**src/rtl/mips_fetch.sv**
```systemverilog
// mips_fetch: single-outstanding MIPS instruction fetch that holds each instruction
// until downstream consumes it, computes next pc from branch/jump and times out on memory.
module mips_fetch #(
  parameter logic [31:0] RESET_PC = 32'h0000_0000,
  parameter int          TIMEOUT  = 16
) (
  input  logic        clk,
  input  logic        rst,
  output logic        imem_req,
  output logic [31:0] imem_addr,
  input  logic        imem_rvalid,
  input  logic [31:0] imem_rdata,
  output logic [31:0] instr,
  output logic        instr_valid,
  input  logic        instr_ready,
  input  logic        pcsrc,
  input  logic        jump,
  output logic [31:0] pc,
  output logic        imem_err,
  output logic [15:0] fetch_cnt
);
  typedef enum logic [1:0] {IDLE, FETCH, HOLD, ERR} state_t;
  localparam logic [7:0] TO = 8'(TIMEOUT);
  state_t      r_state, w_next;
  logic [31:0] r_pc, r_instr;
  logic [31:0] w_pcplus4, w_pcbranch, w_pcjump, w_next_pc;
  logic [7:0]  r_wait, w_wait_inc;
  logic [15:0] r_cnt;
  logic        r_err, w_hs, w_timeout, w_fetch;
  assign w_pcplus4  = r_pc + 32'd4;
  assign w_pcbranch = w_pcplus4 + {{14{r_instr[15]}}, r_instr[15:0], 2'b00};
  assign w_pcjump   = {w_pcplus4[31:28], r_instr[25:0], 2'b00};
  assign w_next_pc  = jump ? w_pcjump : pcsrc ? w_pcbranch : w_pcplus4;
  assign w_wait_inc = r_wait + 8'd1;
  assign w_timeout  = w_wait_inc == TO;
  assign w_fetch    = r_state == FETCH;
  assign w_hs       = r_state == HOLD && instr_ready;
  always_comb begin
    w_next = r_state;
    case (r_state)
      IDLE:    w_next = FETCH;
      FETCH:   w_next = imem_rvalid ? HOLD : w_timeout ? ERR : FETCH;
      HOLD:    w_next = instr_ready ? FETCH : HOLD;
      default: w_next = ERR;
    endcase
  end
  always_ff @(posedge clk or posedge rst) begin
    if (rst) begin
      r_state <= IDLE;
      r_pc    <= RESET_PC;
      r_instr <= '0;
      r_wait  <= '0;
      r_err   <= 1'b0;
      r_cnt   <= '0;
    end else begin
      r_state <= w_next;
      if (w_fetch) r_wait <= imem_rvalid ? 8'd0 : w_wait_inc;
      if (w_fetch && imem_rvalid) r_instr <= imem_rdata;
      // a response arriving on the timeout cycle still wins
      if (w_fetch && !imem_rvalid && w_timeout) r_err <= 1'b1;
      if (w_hs) begin
        r_pc  <= w_next_pc;
        r_cnt <= r_cnt + 16'd1;
      end
    end
  end
  assign imem_req    = w_fetch;
  assign imem_addr   = r_pc;
  assign pc          = r_pc;
  assign instr       = r_instr;
  assign instr_valid = r_state == HOLD;
  assign imem_err    = r_err;
  assign fetch_cnt   = r_cnt;
endmodule

```
**config.mk**
```make
export PLATFORM = asap7
export DESIGN_NAME = mips_fetch
export DESIGN_NICKNAME = d
export VERILOG_FILES = /design/src/rtl/mips_fetch.sv
export SDC_FILE = /design/constraint.sdc
export NUM_CORES = 1
export LEC_CHECK = 0
export BUFFER_PORTS_ARGS = -buffer_cell BUFx2_ASAP7_75t_R
export CAP_MARGIN = 15
export CORE_UTILIZATION = 40
export CORNER = BC
export DETAILED_ROUTE_END_ITERATION = 8
export GPL_TIMING_DRIVEN = 0
export PLACE_DENSITY = 0.65
export SETUP_SLACK_MARGIN = 40.0
export SKIP_CTS_REPAIR_TIMING = 1
export SLEW_MARGIN = 40
export SYNTH_ARGS = -nofsm -noshare
export SYNTH_HDL_FRONTEND = slang
export SYNTH_SLANG_ARGS = --single-unit
```
**constraint.sdc**
```tcl
# times in ps, capacitances in fF
create_clock -name clk -period 584 [get_ports clk]
set_input_delay 116.8 -clock clk [delete_from_list [all_inputs] [get_ports clk]]
set_output_delay 116.8 -clock clk [all_outputs]
set_load 5 [all_outputs]
```
==> metrics.csv, run 1 <==
stage,metric,value,unit
die,die-area,354,sq um
setup_path,crit_type,reg2reg,
job,cap_violations,0,
cts,clk_latency,53,ps
power,peakVddDrop,4310,uV
timing,tns,0,ps
routing,dr.pass1.iters,4,
die,die_w,18.8,um
layout,nets,1187,
setup_path,rr_worst_depth,16,
layout,drive_gt1_share,42.9,%
yosys,syn_inst,895,
setup_path,end_kind,flop,
routing,routed_wl,2930,um
grt,grt_pass1_vias,8228,
cts,cts_buffers,9,
timing,fin_crit,462,ps
outcome,status,"complete, no violations",
power,total_power,2.32,mW
routing,wire_per_inst,2.30,um
layout,n_fill_cell,1553,
yosys,ys_seq_area_share,29.8,%
timing,finalCritPeriodShare,79.2,%
cts,htreeDepth,3,
timing,setup_viol_count_final,0,
placement,dpl.cell_count,1260,
routing,drtIter0Drc,192,
yosys,ys_ff_latch,89,
worst_hold_path,hp-class,reg2reg,
timing,drv_slew,0,
worst_hold_path,hold_depth,1,
routing,antenna_left,0,
timing,fmax,2.16,GHz
cts,cts_tree,built,
yosys,postSynthAreaPerCell,0.127,sq um
setup_path,arrival,501,ps
die,die_h,18.8,um
cts,clockBufferDepth,2,
placement,place_hpwl,2310,um
setup_path,rr_startpoint,imem_addr[2],
routing,vias_per_cell,7.21,
layout,diodes,0,
cts,path_clk_slew,23,ps
yosys,netlist_area,113,sq um
setup_path,reg2reg_slack,122,ps
setup_path,required,623,ps
die,core,281,sq um
yosys,ys_types,39,
placement,io_buffer_count,148,
die,ioPinCount,153,
cts,clkSinkCount,89,
layout,syn_to_final_growth,18.8,%
timing,tightest_slew,86.3,ps
grt,overflow,0,
timing,max_slew_margin,73.0,%
timing,clock_skew,5.70,ps
timing,grt_setup_unrepaired,no,
setup_path,r2r-end,imem_addr[23],
die,initial_utilization,40.3,%
routing,vias,9204,
cts,cts_root_buffer,BUFx4,
power,p_leak,77.9,nW
yosys,yosysWarnings,1,
layout,finalNonFillerCells,1276,
grt,grt_max_degree,36,
timing,hold_viol,0,
die,rows,62,
setup_path,start_kind,flop,
grt,grt_first_pass_wirelength,4480,um
grt,grtUsageTotal,9.90,%
placement,place_congestion,0.590,
setup_path,crit_fanout,10,
worst_hold_path,hold_end,imem_err,
routing,remaining_drc_errors,0,
worst_hold_path,worstHoldStart,imem_err,
power,powerDensity,17200,mW/mm^2
==> logic make-up after synthesis <==
| family | count (synthesis) | share of synthesized area [%] |
|---|---|---|
| fa+ha+maj | 9 | 1.17 |
| compound gates | 233 | 23.8 |
| other cells | 2 | 0.0772 |
| buf+inv | 189 | 9.76 |
| simple gates | 297 | 24.6 |
| flops | 89 | 29.8 |
| xor+xnor | 76 | 10.8 |
==> power by group <==
group	total [mW]	switching, mW	leakage, nW	internal, mW
Clock	0.157	0.0979	1.48	0.0586
Sequential	0.417	0.0823	10.5	0.335
Combinational	1.74	0.909	65.9	0.835
Total	2.32	1.09	77.9	1.23
==> cell usage after synthesis <==
| cell type | n | area share [%] |
|---|---|---|
| AO221x2 | 1 | 0.14 |
| TIEHIx1 | 1 | 0.039 |
| AOI221x1 | 4 | 0.72 |
| AO21x1 | 48 | 3.7 |
| AND4x1 | 7 | 0.63 |
| AND3x1 | 37 | 2.9 |
| AND3x2 | 1 | 0.090 |
| OA21x2 | 71 | 6.4 |
| AO221x1 | 11 | 1.4 |
| NAND2x1 | 71 | 5.5 |
| MAJx2 | 7 | 0.81 |
| OR4x1 | 24 | 2.2 |
| OR3x1 | 53 | 4.1 |
| AO22x1 | 6 | 0.70 |
| FAx1 | 2 | 0.36 |
| BUFx2 | 82 | 5.3 |
| BUFx6f | 2 | 0.26 |
| OR5x1 | 7 | 0.72 |
| OA211x2 | 23 | 2.4 |
| OR2x2 | 25 | 1.9 |
| NAND3x1 | 4 | 0.57 |
| INVx2 | 1 | 0.051 |
| OA31x2 | 8 | 1.5 |
| AND5x1 | 3 | 0.31 |
| NOR2x1 | 25 | 1.9 |
| OAI22x1 | 2 | 0.26 |
| AO32x1 | 4 | 0.41 |
| DFFASRHQNx1 | 89 | 30 |
| XNOR2x2 | 73 | 10 |
| AOI21x1 | 17 | 1.8 |
| TIELOx1 | 1 | 0.039 |
| AND2x2 | 29 | 2.2 |
| INVx1 | 100 | 3.9 |
| BUFx3 | 4 | 0.31 |
| AOI22x1 | 5 | 0.64 |
| OAI21x1 | 26 | 2.7 |
| XNOR2x1 | 3 | 0.46 |
| NOR3x1 | 11 | 1.6 |
| AOI211x1 | 7 | 1.1 |
==> routing by layer <==
layer / vias up / part of all wire, % / wire (um) / GRT usage [%]
M1: 3427 / - / - / -
M2: 5076 / 39 / 1150 / 23.9
M3: 600 / 47 / 1380 / 19.4
M4: 101 / 11 / 331 / 3.07
M5: 0 / 2.4 / 69 / 1.98
M6: 0 / 0 / 0 / 0
M7: - / 0 / 0 / 0
==> worst max-delay path, stage by stage (launching register included) <==
cell and delay [ps]:
DFFASRHQNx1 42, BUFx3 23, XNOR2x2 27, FAx1 36
FAx1 47, INVx1 27, OR3x1 25, OA211x2 25
OA211x2 24, OA211x2 24, OA211x2 23, OA211x2 27
OA21x2 20, OR3x1 20, AO21x1 17, XNOR2x2 21
AO221x1 17
==> sequential cells by signal, indices dropped and copies added (netlist names) <==
name / count
r_state: 2
imem_addr: 30
imem_err: 1
fetch_cnt: 16
r_wait: 8
instr: 32
==> how the worst max path moves through the flow <==
stage	start	to	depth (start not counted)	slack, ps
floorplan	instr[0]	imem_addr[23]	16	153
global placement	imem_addr[2]	imem_addr[23]	16	131
detailed placement	imem_addr[2]	imem_addr[23]	16	128
CTS	imem_addr[2]	imem_addr[23]	16	125
global route	imem_addr[2]	imem_addr[23]	16	110
finish	imem_addr[2]	imem_addr[23]	16	122
==> cells in the final DEF, fill, tap and decap left out, types with 8 or more instances in the layout <==
cell type / synthesis / layout
AND2x2: 29 / 29
AND3x1: 37 / 37
AO21x1: 48 / 48
AO221x1: 11 / 11
AOI21x1: 17 / 17
BUFx2: 82 / 230
BUFx4: 0 / 9
DFFASRHQNx1: 89 / 89
INVx1: 100 / 99
NAND2x1: 71 / 71
NOR2x1: 25 / 25
NOR3x1: 11 / 11
OA211x2: 23 / 23
OA21x2: 71 / 71
OA31x2: 8 / 8
OAI21x1: 26 / 26
OR2x2: 25 / 25
OR3x1: 53 / 53
OR4x1: 24 / 24
TIEHIx1: 1 / 89
XNOR2x2: 73 / 73
==> metrics by stage <==
step	util, %	area [sq um]	hold WS, ps	worst slack [ps]
after floorplan	-	117	36.0	153
after global placement	46.8	132	37.5	131
after detailed placement	47.1	132	37.7	128
after CTS	47.8	135	38.0	125
after global routing	47.8	135	39.0	110
final	47.8	135	38.1	122
==> cell type report <==
class                      count  area, sq um  area share (%)
tap                          124         3.62            2.69
multi-input combinational    615         68.4            50.8
tie                           93         4.07            3.02
buffer                        88         6.62            4.92
sequential                    89         33.7            25.1
timing repair buffer         150         11.4            8.50
inverter                     101         4.46            3.32
clock inverter                 6         1.06           0.791
clock buffer                  10         1.15           0.856
(Power assumes the default switching activity.)
==> inputs of run 2 (changes only) <==
ABC_AREA = 1   (was not set)
PLACE_DENSITY = 0.66   (was 0.65)
clock period = 400 ps   (was 584 ps; I/O delays follow)
==> metrics.csv, run 2 <==
stage,metric,value,unit,change
setup_path,crit_buf_inv,3,,was 2
grt,grt_first_pass_wirelength,4980,um,was 4480 um
routing,route.m3.wl,1590,um,was 1380 um
layout,multi_input_area,80.9,sq um,was 68.4 sq um
die,die_w,19.9,um,was 18.8 um
cts,cts_tree,built,,unchanged
worst_hold_path,hp-class,reg2reg,,unchanged
setup_path,path_cells,"NOR2x2, BUFx6f, NAND2x1, NOR2x1, NAND2x1, XOR2x2, XOR2x2, INVx1, NOR2x1, AOI21x1, INVx1, AOI21x1, OAI21x1, OR2x2, AOI21x1, OAI21x1",,"was BUFx3, XNOR2x2, FAx1, FAx1, INVx1, OR3x1, OA211x2, OA211x2, OA211x2, OA211x2, OA211x2, OA21x2, OR3x1, AO21x1, XNOR2x2, AO221x1"
power,powerDensity,23300,mW/mm^2,was 17200 mW/mm^2
timing,max_slew_margin,73.7,%,was 73.0%
layout,layout_commonest_cell,BUFx2,,unchanged
grt,overflow,0,,unchanged
die,ioPinCount,153,,unchanged
yosys,yosysWarnings,1,,unchanged
placement,dp_slack,20.4,ps,was 128 ps
power,total_power,3.55,mW,was 2.32 mW
setup_path,crit_fanout,6,,was 10
cts,clockBufferDepth,2,,unchanged
cts,clk_latency,51,ps,was 53 ps
layout,diodes,0,,unchanged
timing,tns,0,ps,unchanged
setup_path,end_kind,flop,,unchanged
routing,remaining_drc_errors,0,,unchanged
routing,drtIter0Drc,156,,was 192
routing,antenna_left,0,,unchanged
layout,finalNonFillerCells,1505,,was 1276
yosys,yosys.cell_count.top_type,INVx1,,unchanged
timing,hold_ws,37.9,ps,was 38.1 ps
timing,fin_crit,352,ps,was 462 ps
setup_path,slowest_delay,55,ps,was 47 ps
yosys,synthTopCellsByArea,"DFFASRHQNx1, NAND2x1, OAI21x1",,"was DFFASRHQNx1, XNOR2x2, OA21x2"
cts,cts_root_buffer,BUFx4,,unchanged
power,p_leak,83.4,nW,was 77.9 nW
routing,dr.pass1.iters,4,,unchanged
timing,worst_slack,48.3,ps,was 122 ps
grt,grtUsageTotal,10.2,%,was 9.90%
yosys,ys_types,42,,was 39
layout,drive_gt1_share,29.9,%,was 42.9%
routing,wire_per_inst,2.20,um,was 2.30 um
timing,clock_skew,3.85,ps,was 5.70 ps
outcome,status,"complete, no violations",,unchanged
grt,use_m4,3.15,%,was 3.07%
layout,n_fill_cell,1681,,was 1553
routing,wl_m2,1230,um,was 1150 um
grt,grt_max_degree,38,,was 36
grt,globalRoutem3Util,20.1,%,was 19.4%
yosys,yosysTopAreaCell,DFFASRHQNx1,,unchanged
layout,syn_to_final_growth,19.3,%,was 18.8%
routing,vias_per_cell,6.84,,was 7.21
yosys,synthArstFlopShare,100,%,unchanged
cts,path_clk_slew,22,ps,was 23 ps
yosys,netlist_area,128,sq um,was 113 sq um
setup_path,crit_top_cell,AOI21x1,,was OA211x2
timing,tightest_slew,84.3,ps,was 86.3 ps
grt,grtUsagem2,24.3,%,was 23.9%
timing,drv_slew,0,,unchanged
yosys,ys_seq_area_share,26.4,%,was 29.8%
routing,routed_wl,3320,um,was 2930 um
die,initial_utilization,40.8,%,was 40.3%
setup_path,start_kind,flop,,unchanged
yosys,netlist.area_leader.share,26.4,%,was 29.8%
timing,fmax,2.84,GHz,was 2.16 GHz
die,rows,65,,was 62
cts,clkSinkCount,89,,unchanged
yosys,ys_top_cells_by_count,"INVx1, NAND2x1, NOR2x1",,"was INVx1, DFFASRHQNx1, BUFx2"
setup_path,required,438,ps,was 623 ps
yosys,synth_flop_cell,DFFASRHQNx1,,unchanged
power,peakVddDrop,4210,uV,was 4310 uV
layout,fin_area,152,sq um,was 135 sq um
grt,grt_pass1_vias,9091,,was 8228
placement,placed_area,147,sq um,was 132 sq um
timing,hold_viol,0,,unchanged
placement,place_hpwl,2750,um,was 2310 um
layout,fin_util,48.7,%,was 47.8%
timing,setup_viol_count_final,0,,unchanged
die,core,313,sq um,was 281 sq um
routing,wl_m4,396,um,was 331 um
layout,nets,1410,,was 1187
placement,dpl.cell_count,1452,,was 1260
routing,vias,10300,,was 9204
setup_path,cpMaxStageDelayCell,DFFASRHQNx1,,was FAx1
yosys,postSynthAreaPerCell,0.118,sq um,was 0.127 sq um
grt,busiest_layer,M2,,unchanged
die,die_h,19.9,um,was 18.8 um
placement,io_buffer_count,145,,was 148
die,die-area,394,sq um,was 354 sq um
timing,grt_setup_unrepaired,no,,unchanged
setup_path,crit_type,reg2reg,,unchanged
cts,cts_buffers,9,,unchanged
setup_path,arrival,390,ps,was 501 ps
layout,final_cell_mix,"BUFx2, INVx1, NAND2x1, NOR2x1, OAI21x1",,"was BUFx2, INVx1, DFFASRHQNx1, TIEHIx1, XNOR2x2"
job,cap_violations,0,,unchanged
yosys,syn_inst,1084,,was 895
placement,place_congestion,0.613,,was 0.590
layout,seqCellArea,33.7,sq um,unchanged
cts,htreeDepth,3,,unchanged
setup_path,crit_family,simple AND/OR/NAND/NOR gates,,was compound AO/OA/AOI/OAI gates
yosys,ys_ff_latch,89,,unchanged
timing,finalCritPeriodShare,87.9,%,was 79.2%
layout,largest_reg_flops,32,,unchanged
## run 2: kinds of logic after synthesis
group,count (synthesis),share of synthesized area (%)
other cells,2,0.0685
fa+ha+maj,4,0.525
flops,89,26.4
xor+xnor,46,5.80
simple gates,384,30.4
compound gates,305,26.3
buf+inv,254,10.5
## run 2: report_power, final
group / switching, mW / internal, mW / leakage, nW
clock network: 0.136 / 0.0696 / 1.20
registers: 0.127 / 0.480 / 10.0
logic: 1.74 / 0.997 / 72.1
total: 2.00 / 1.55 / 83.4
## run 2: final timing paths
check	from	endpoint	slack, ps	depth (start not counted)
hold reg to reg	imem_err	imem_err	38	1
min in group asynchronous	rst	instr[28]	40	2
max in group asynchronous	rst	imem_addr[27]	301	3
hold / removal	imem_err	imem_err	38	1
setup reg to reg	imem_addr[2]	imem_addr[25]	48	16
setup / recovery	imem_addr[2]	imem_addr[25]	48	16
## run 2: routing by layer
layer / up-vias / share of wire, %
M1: 3915 / -
M2: 5598 / 37
M3: 661 / 48
M4: 125 / 12
M7: - / 0
M6: 0 / 0
M5: 0 / 3.2
## run 2: area by class of cell
class	instances	share of cell area, %
well taps	130	2.49
clock inverters	6	0.536
repair buffers	184	9.56
clock buffers	10	0.651
tie cells	93	2.67
inverters	188	5.56
flip-flops and latches	89	22.2
multi-input cells	739	53.1
plain buffers	66	3.23
==> inputs of run 3 (changes only) <==
ABC_AREA = not set   (was 1)
PLACE_DENSITY = 0.67   (was 0.66)
==> metrics.csv, run 3 (synthesis results as in run 1) <==
stage,metric,value,unit,change
outcome,status,"complete, but fails checks",,"was complete, no violations"
outcome,violations,setup timing,,
cts,path_clk_slew,24,ps,was 22 ps
layout,syn_to_final_growth,21.9,%,was 19.3%
setup_path,required,440,ps,was 438 ps
die,ioPinCount,153,,unchanged
setup_path,path_cells,"BUFx6f, XNOR2x2, FAx1, FAx1, INVx1, OR3x1, OA211x2, OA211x2, OA211x2, OA211x2, OA211x2, OA21x2, OR3x1, AO21x1, XNOR2x2, AO221x1",,"was NOR2x2, BUFx6f, NAND2x1, NOR2x1, NAND2x1, XOR2x2, XOR2x2, INVx1, NOR2x1, AOI21x1, INVx1, AOI21x1, OAI21x1, OR2x2, AOI21x1, OAI21x1"
layout,drive_gt1_share,45.4,%,was 29.9%
timing,tns,-211,ps,was 0 ps
worst_hold_path,hold_depth,1,,unchanged
cts,clk_latency,52,ps,was 51 ps
setup_path,reg2reg_slack,-31,ps,was 48 ps
setup_path,crit_type,reg2reg,,unchanged
layout,diodes,0,,unchanged
setup_path,crit_fanout,7,,was 6
die,core,281,sq um,was 313 sq um
placement,place_hpwl,2290,um,was 2750 um
grt,grtUsageTotal,9.80,%,was 10.2%
routing,routed.top_layer,M6,,was M5
routing,wl_m4,312,um,was 396 um
setup_path,rr_startpoint,imem_addr[2],,unchanged
placement,dp_slack,-43.6,ps,was 20.4 ps
layout,fin_util,49.1,%,was 48.7%
layout,final_cell_mix,"BUFx2, INVx1, DFFASRHQNx1, TIEHIx1, XNOR2x2",,"was BUFx2, INVx1, NAND2x1, NOR2x1, OAI21x1"
die,die_w,18.8,um,was 19.9 um
routing,route.m3.wl,1420,um,was 1590 um
placement,io_buffer_count,148,,was 145
setup_path,r2r-end,imem_addr[23],,was imem_addr[25]
cts,clockBufferDepth,2,,unchanged
cts,cts_tree,built,,unchanged
routing,wl_m2,1150,um,was 1230 um
grt,grt_first_pass_wirelength,4410,um,was 4980 um
timing,drv_slew,0,,unchanged
cts,cts_buffers,9,,unchanged
cts,clkSinkCount,89,,unchanged
power,p_leak,82.6,nW,was 83.4 nW
timing,max_slew_margin,75.6,%,was 73.7%
routing,vias_per_cell,7.17,,was 6.84
worst_hold_path,hp-class,reg2reg,,unchanged
routing,dr.pass1.iters,4,,unchanged
timing,worst_slack,-30.8,ps,was 48.3 ps
setup_path,slowest_delay,45,ps,was 55 ps
power,powerDensity,25400,mW/mm^2,was 23300 mW/mm^2
routing,routed_wl,2970,um,was 3320 um
layout,layout_commonest_cell,BUFx2,,unchanged
timing,clock_skew,5.33,ps,was 3.85 ps
timing,finalCritPeriodShare,108,%,was 87.9%
timing,grt_setup_unrepaired,yes,,was no
die,die-area,354,sq um,was 394 sq um
power,pwr-share-seq,17.3,%,was 17.1%
timing,setup_viol_count_final,12,,was 0
grt,grt_max_degree,34,,was 38
setup_path,start_kind,flop,,unchanged
power,p_comb_share,76.0,%,was 77.1%
die,rows,62,,was 65
power,peakVddDrop,7210,uV,was 4210 uV
power,p_sw,1.61,mW,was 2.00 mW
setup_path,crit_buf_inv,2,,was 3
worst_hold_path,hold_end,imem_err,,unchanged
routing,remaining_drc_errors,0,,unchanged
job,cap_violations,0,,unchanged
grt,overflow,0,,unchanged
cts,htreeDepth,3,,unchanged
routing,drtIter0Drc,172,,was 156
layout,largest_reg_flops,32,,unchanged
timing,hold_viol,0,,unchanged
power,p_sw_share,45.9,%,was 56.4%
routing,vias,9337,,was 10300
grt,grt_pass1_vias,8109,,was 9091
layout,nets,1214,,was 1410
setup_path,rr_worst_depth,16,,unchanged
timing,fmax,2.32,GHz,was 2.84 GHz
setup_path,arrival,470,ps,was 390 ps
die,die_h,18.8,um,was 19.9 um
power,p_int,1.90,mW,was 1.55 mW
cts,cts_root_buffer,BUFx4,,unchanged
setup_path,cpMaxStageDelayCell,DFFASRHQNx1,,unchanged
timing,fin_crit,431,ps,was 352 ps
setup_path,crit_family,compound AO/OA/AOI/OAI gates,,was simple AND/OR/NAND/NOR gates
routing,antenna_left,0,,unchanged
setup_path,crit_top_cell,OA211x2,,was AOI21x1
routing,wire_per_inst,2.28,um,was 2.20 um
timing,tightest_slew,78.2,ps,was 84.3 ps
power,total_power,3.51,mW,was 3.55 mW
layout,n_fill_cell,1506,,was 1681
worst_hold_path,worstHoldStart,imem_err,,unchanged
setup_path,end_kind,flop,,unchanged
die,initial_utilization,40.3,%,was 40.8%
power,clock_power_share,6.6,%,was 5.8%
placement,place_congestion,0.570,,was 0.613
## run 3: cell count changes in the layout (fill, tap and decap cells not counted), sizes merged, moves of 28 or more
cell   delta
AO21     -30
AOI21    -67
INV      -90
NAND2    -72
NAND3    -28
NOR2    -101
OA21     +47
OAI21    -67
OR3      +52
XNOR2    +75
XOR2     -45
## run 3: power by group through the flow
stage          combinational [mW]  sequential [mW]  clock (mW)
6_report                     2.67            0.609       0.233
5_1_grt                      2.76            0.617       0.244
4_1_cts                      2.55            0.608       0.236
3_5_place_dp                 2.54            0.619           0
3_3_place_gp                 2.53            0.620           0
2_1_floorplan                2.16            0.603           0
## run 3: through the flow
stage          std cells  cell area, sq um  hold WS (ps)
2_1_floorplan        986               117          36.0
3_3_place_gp        1258               132          37.7
3_5_place_dp        1260               132          38.2
4_1_cts             1275               135          38.2
5_1_grt             1302               138          35.8
6_report            1302               138          39.0
## run 3: worst register-to-register path, stage delays in order (launching register included)
cell         delay, ps
DFFASRHQNx1         45
BUFx6f              18
XNOR2x2             26
FAx1                26
FAx1                39
INVx1               21
OR3x1               23
OA211x2             25
OA211x2             24
OA211x2             25
OA211x2             23
OA211x2             28
OA21x2              23
OR3x1               19
AO21x1              15
XNOR2x2             20
AO221x1             18
## run 3: layout make-up
type | count | area (sq um) | share of cell area, %
plain buffers | 88 | 6.95 | 5.04
inverters | 101 | 4.49 | 3.25
well taps | 124 | 3.62 | 2.62
flip-flops and latches | 89 | 33.7 | 24.4
tie cells | 93 | 4.07 | 2.95
clock buffers | 11 | 1.39 | 1.00
repair buffers | 177 | 14.1 | 10.2
clock inverters | 4 | 0.846 | 0.613
multi-input cells | 615 | 68.8 | 49.9
## run 3: layer usage
| layer | vias to the layer above | GRT usage (%) |
|---|---|---|
| M3 | 624 | 19.2 |
| M1 | 3481 | - |
| M4 | 97 | 2.72 |
| M6 | 0 | 0 |
| M5 | 3 | 2.31 |
| M7 | - | 0 |
| M2 | 5132 | 23.6 |
## run 3: worst max path at each step
stage	start	cells past startpoint	slack, ps	end
2_1_floorplan	imem_addr[2]	16	-20	imem_addr[23]
3_3_place_gp	imem_addr[2]	16	-41	imem_addr[23]
3_5_place_dp	imem_addr[2]	16	-44	imem_addr[23]
4_1_cts	imem_addr[2]	16	-47	imem_addr[21]
5_1_grt	imem_addr[2]	16	-41	imem_addr[23]
6_report	imem_addr[2]	16	-31	imem_addr[23]
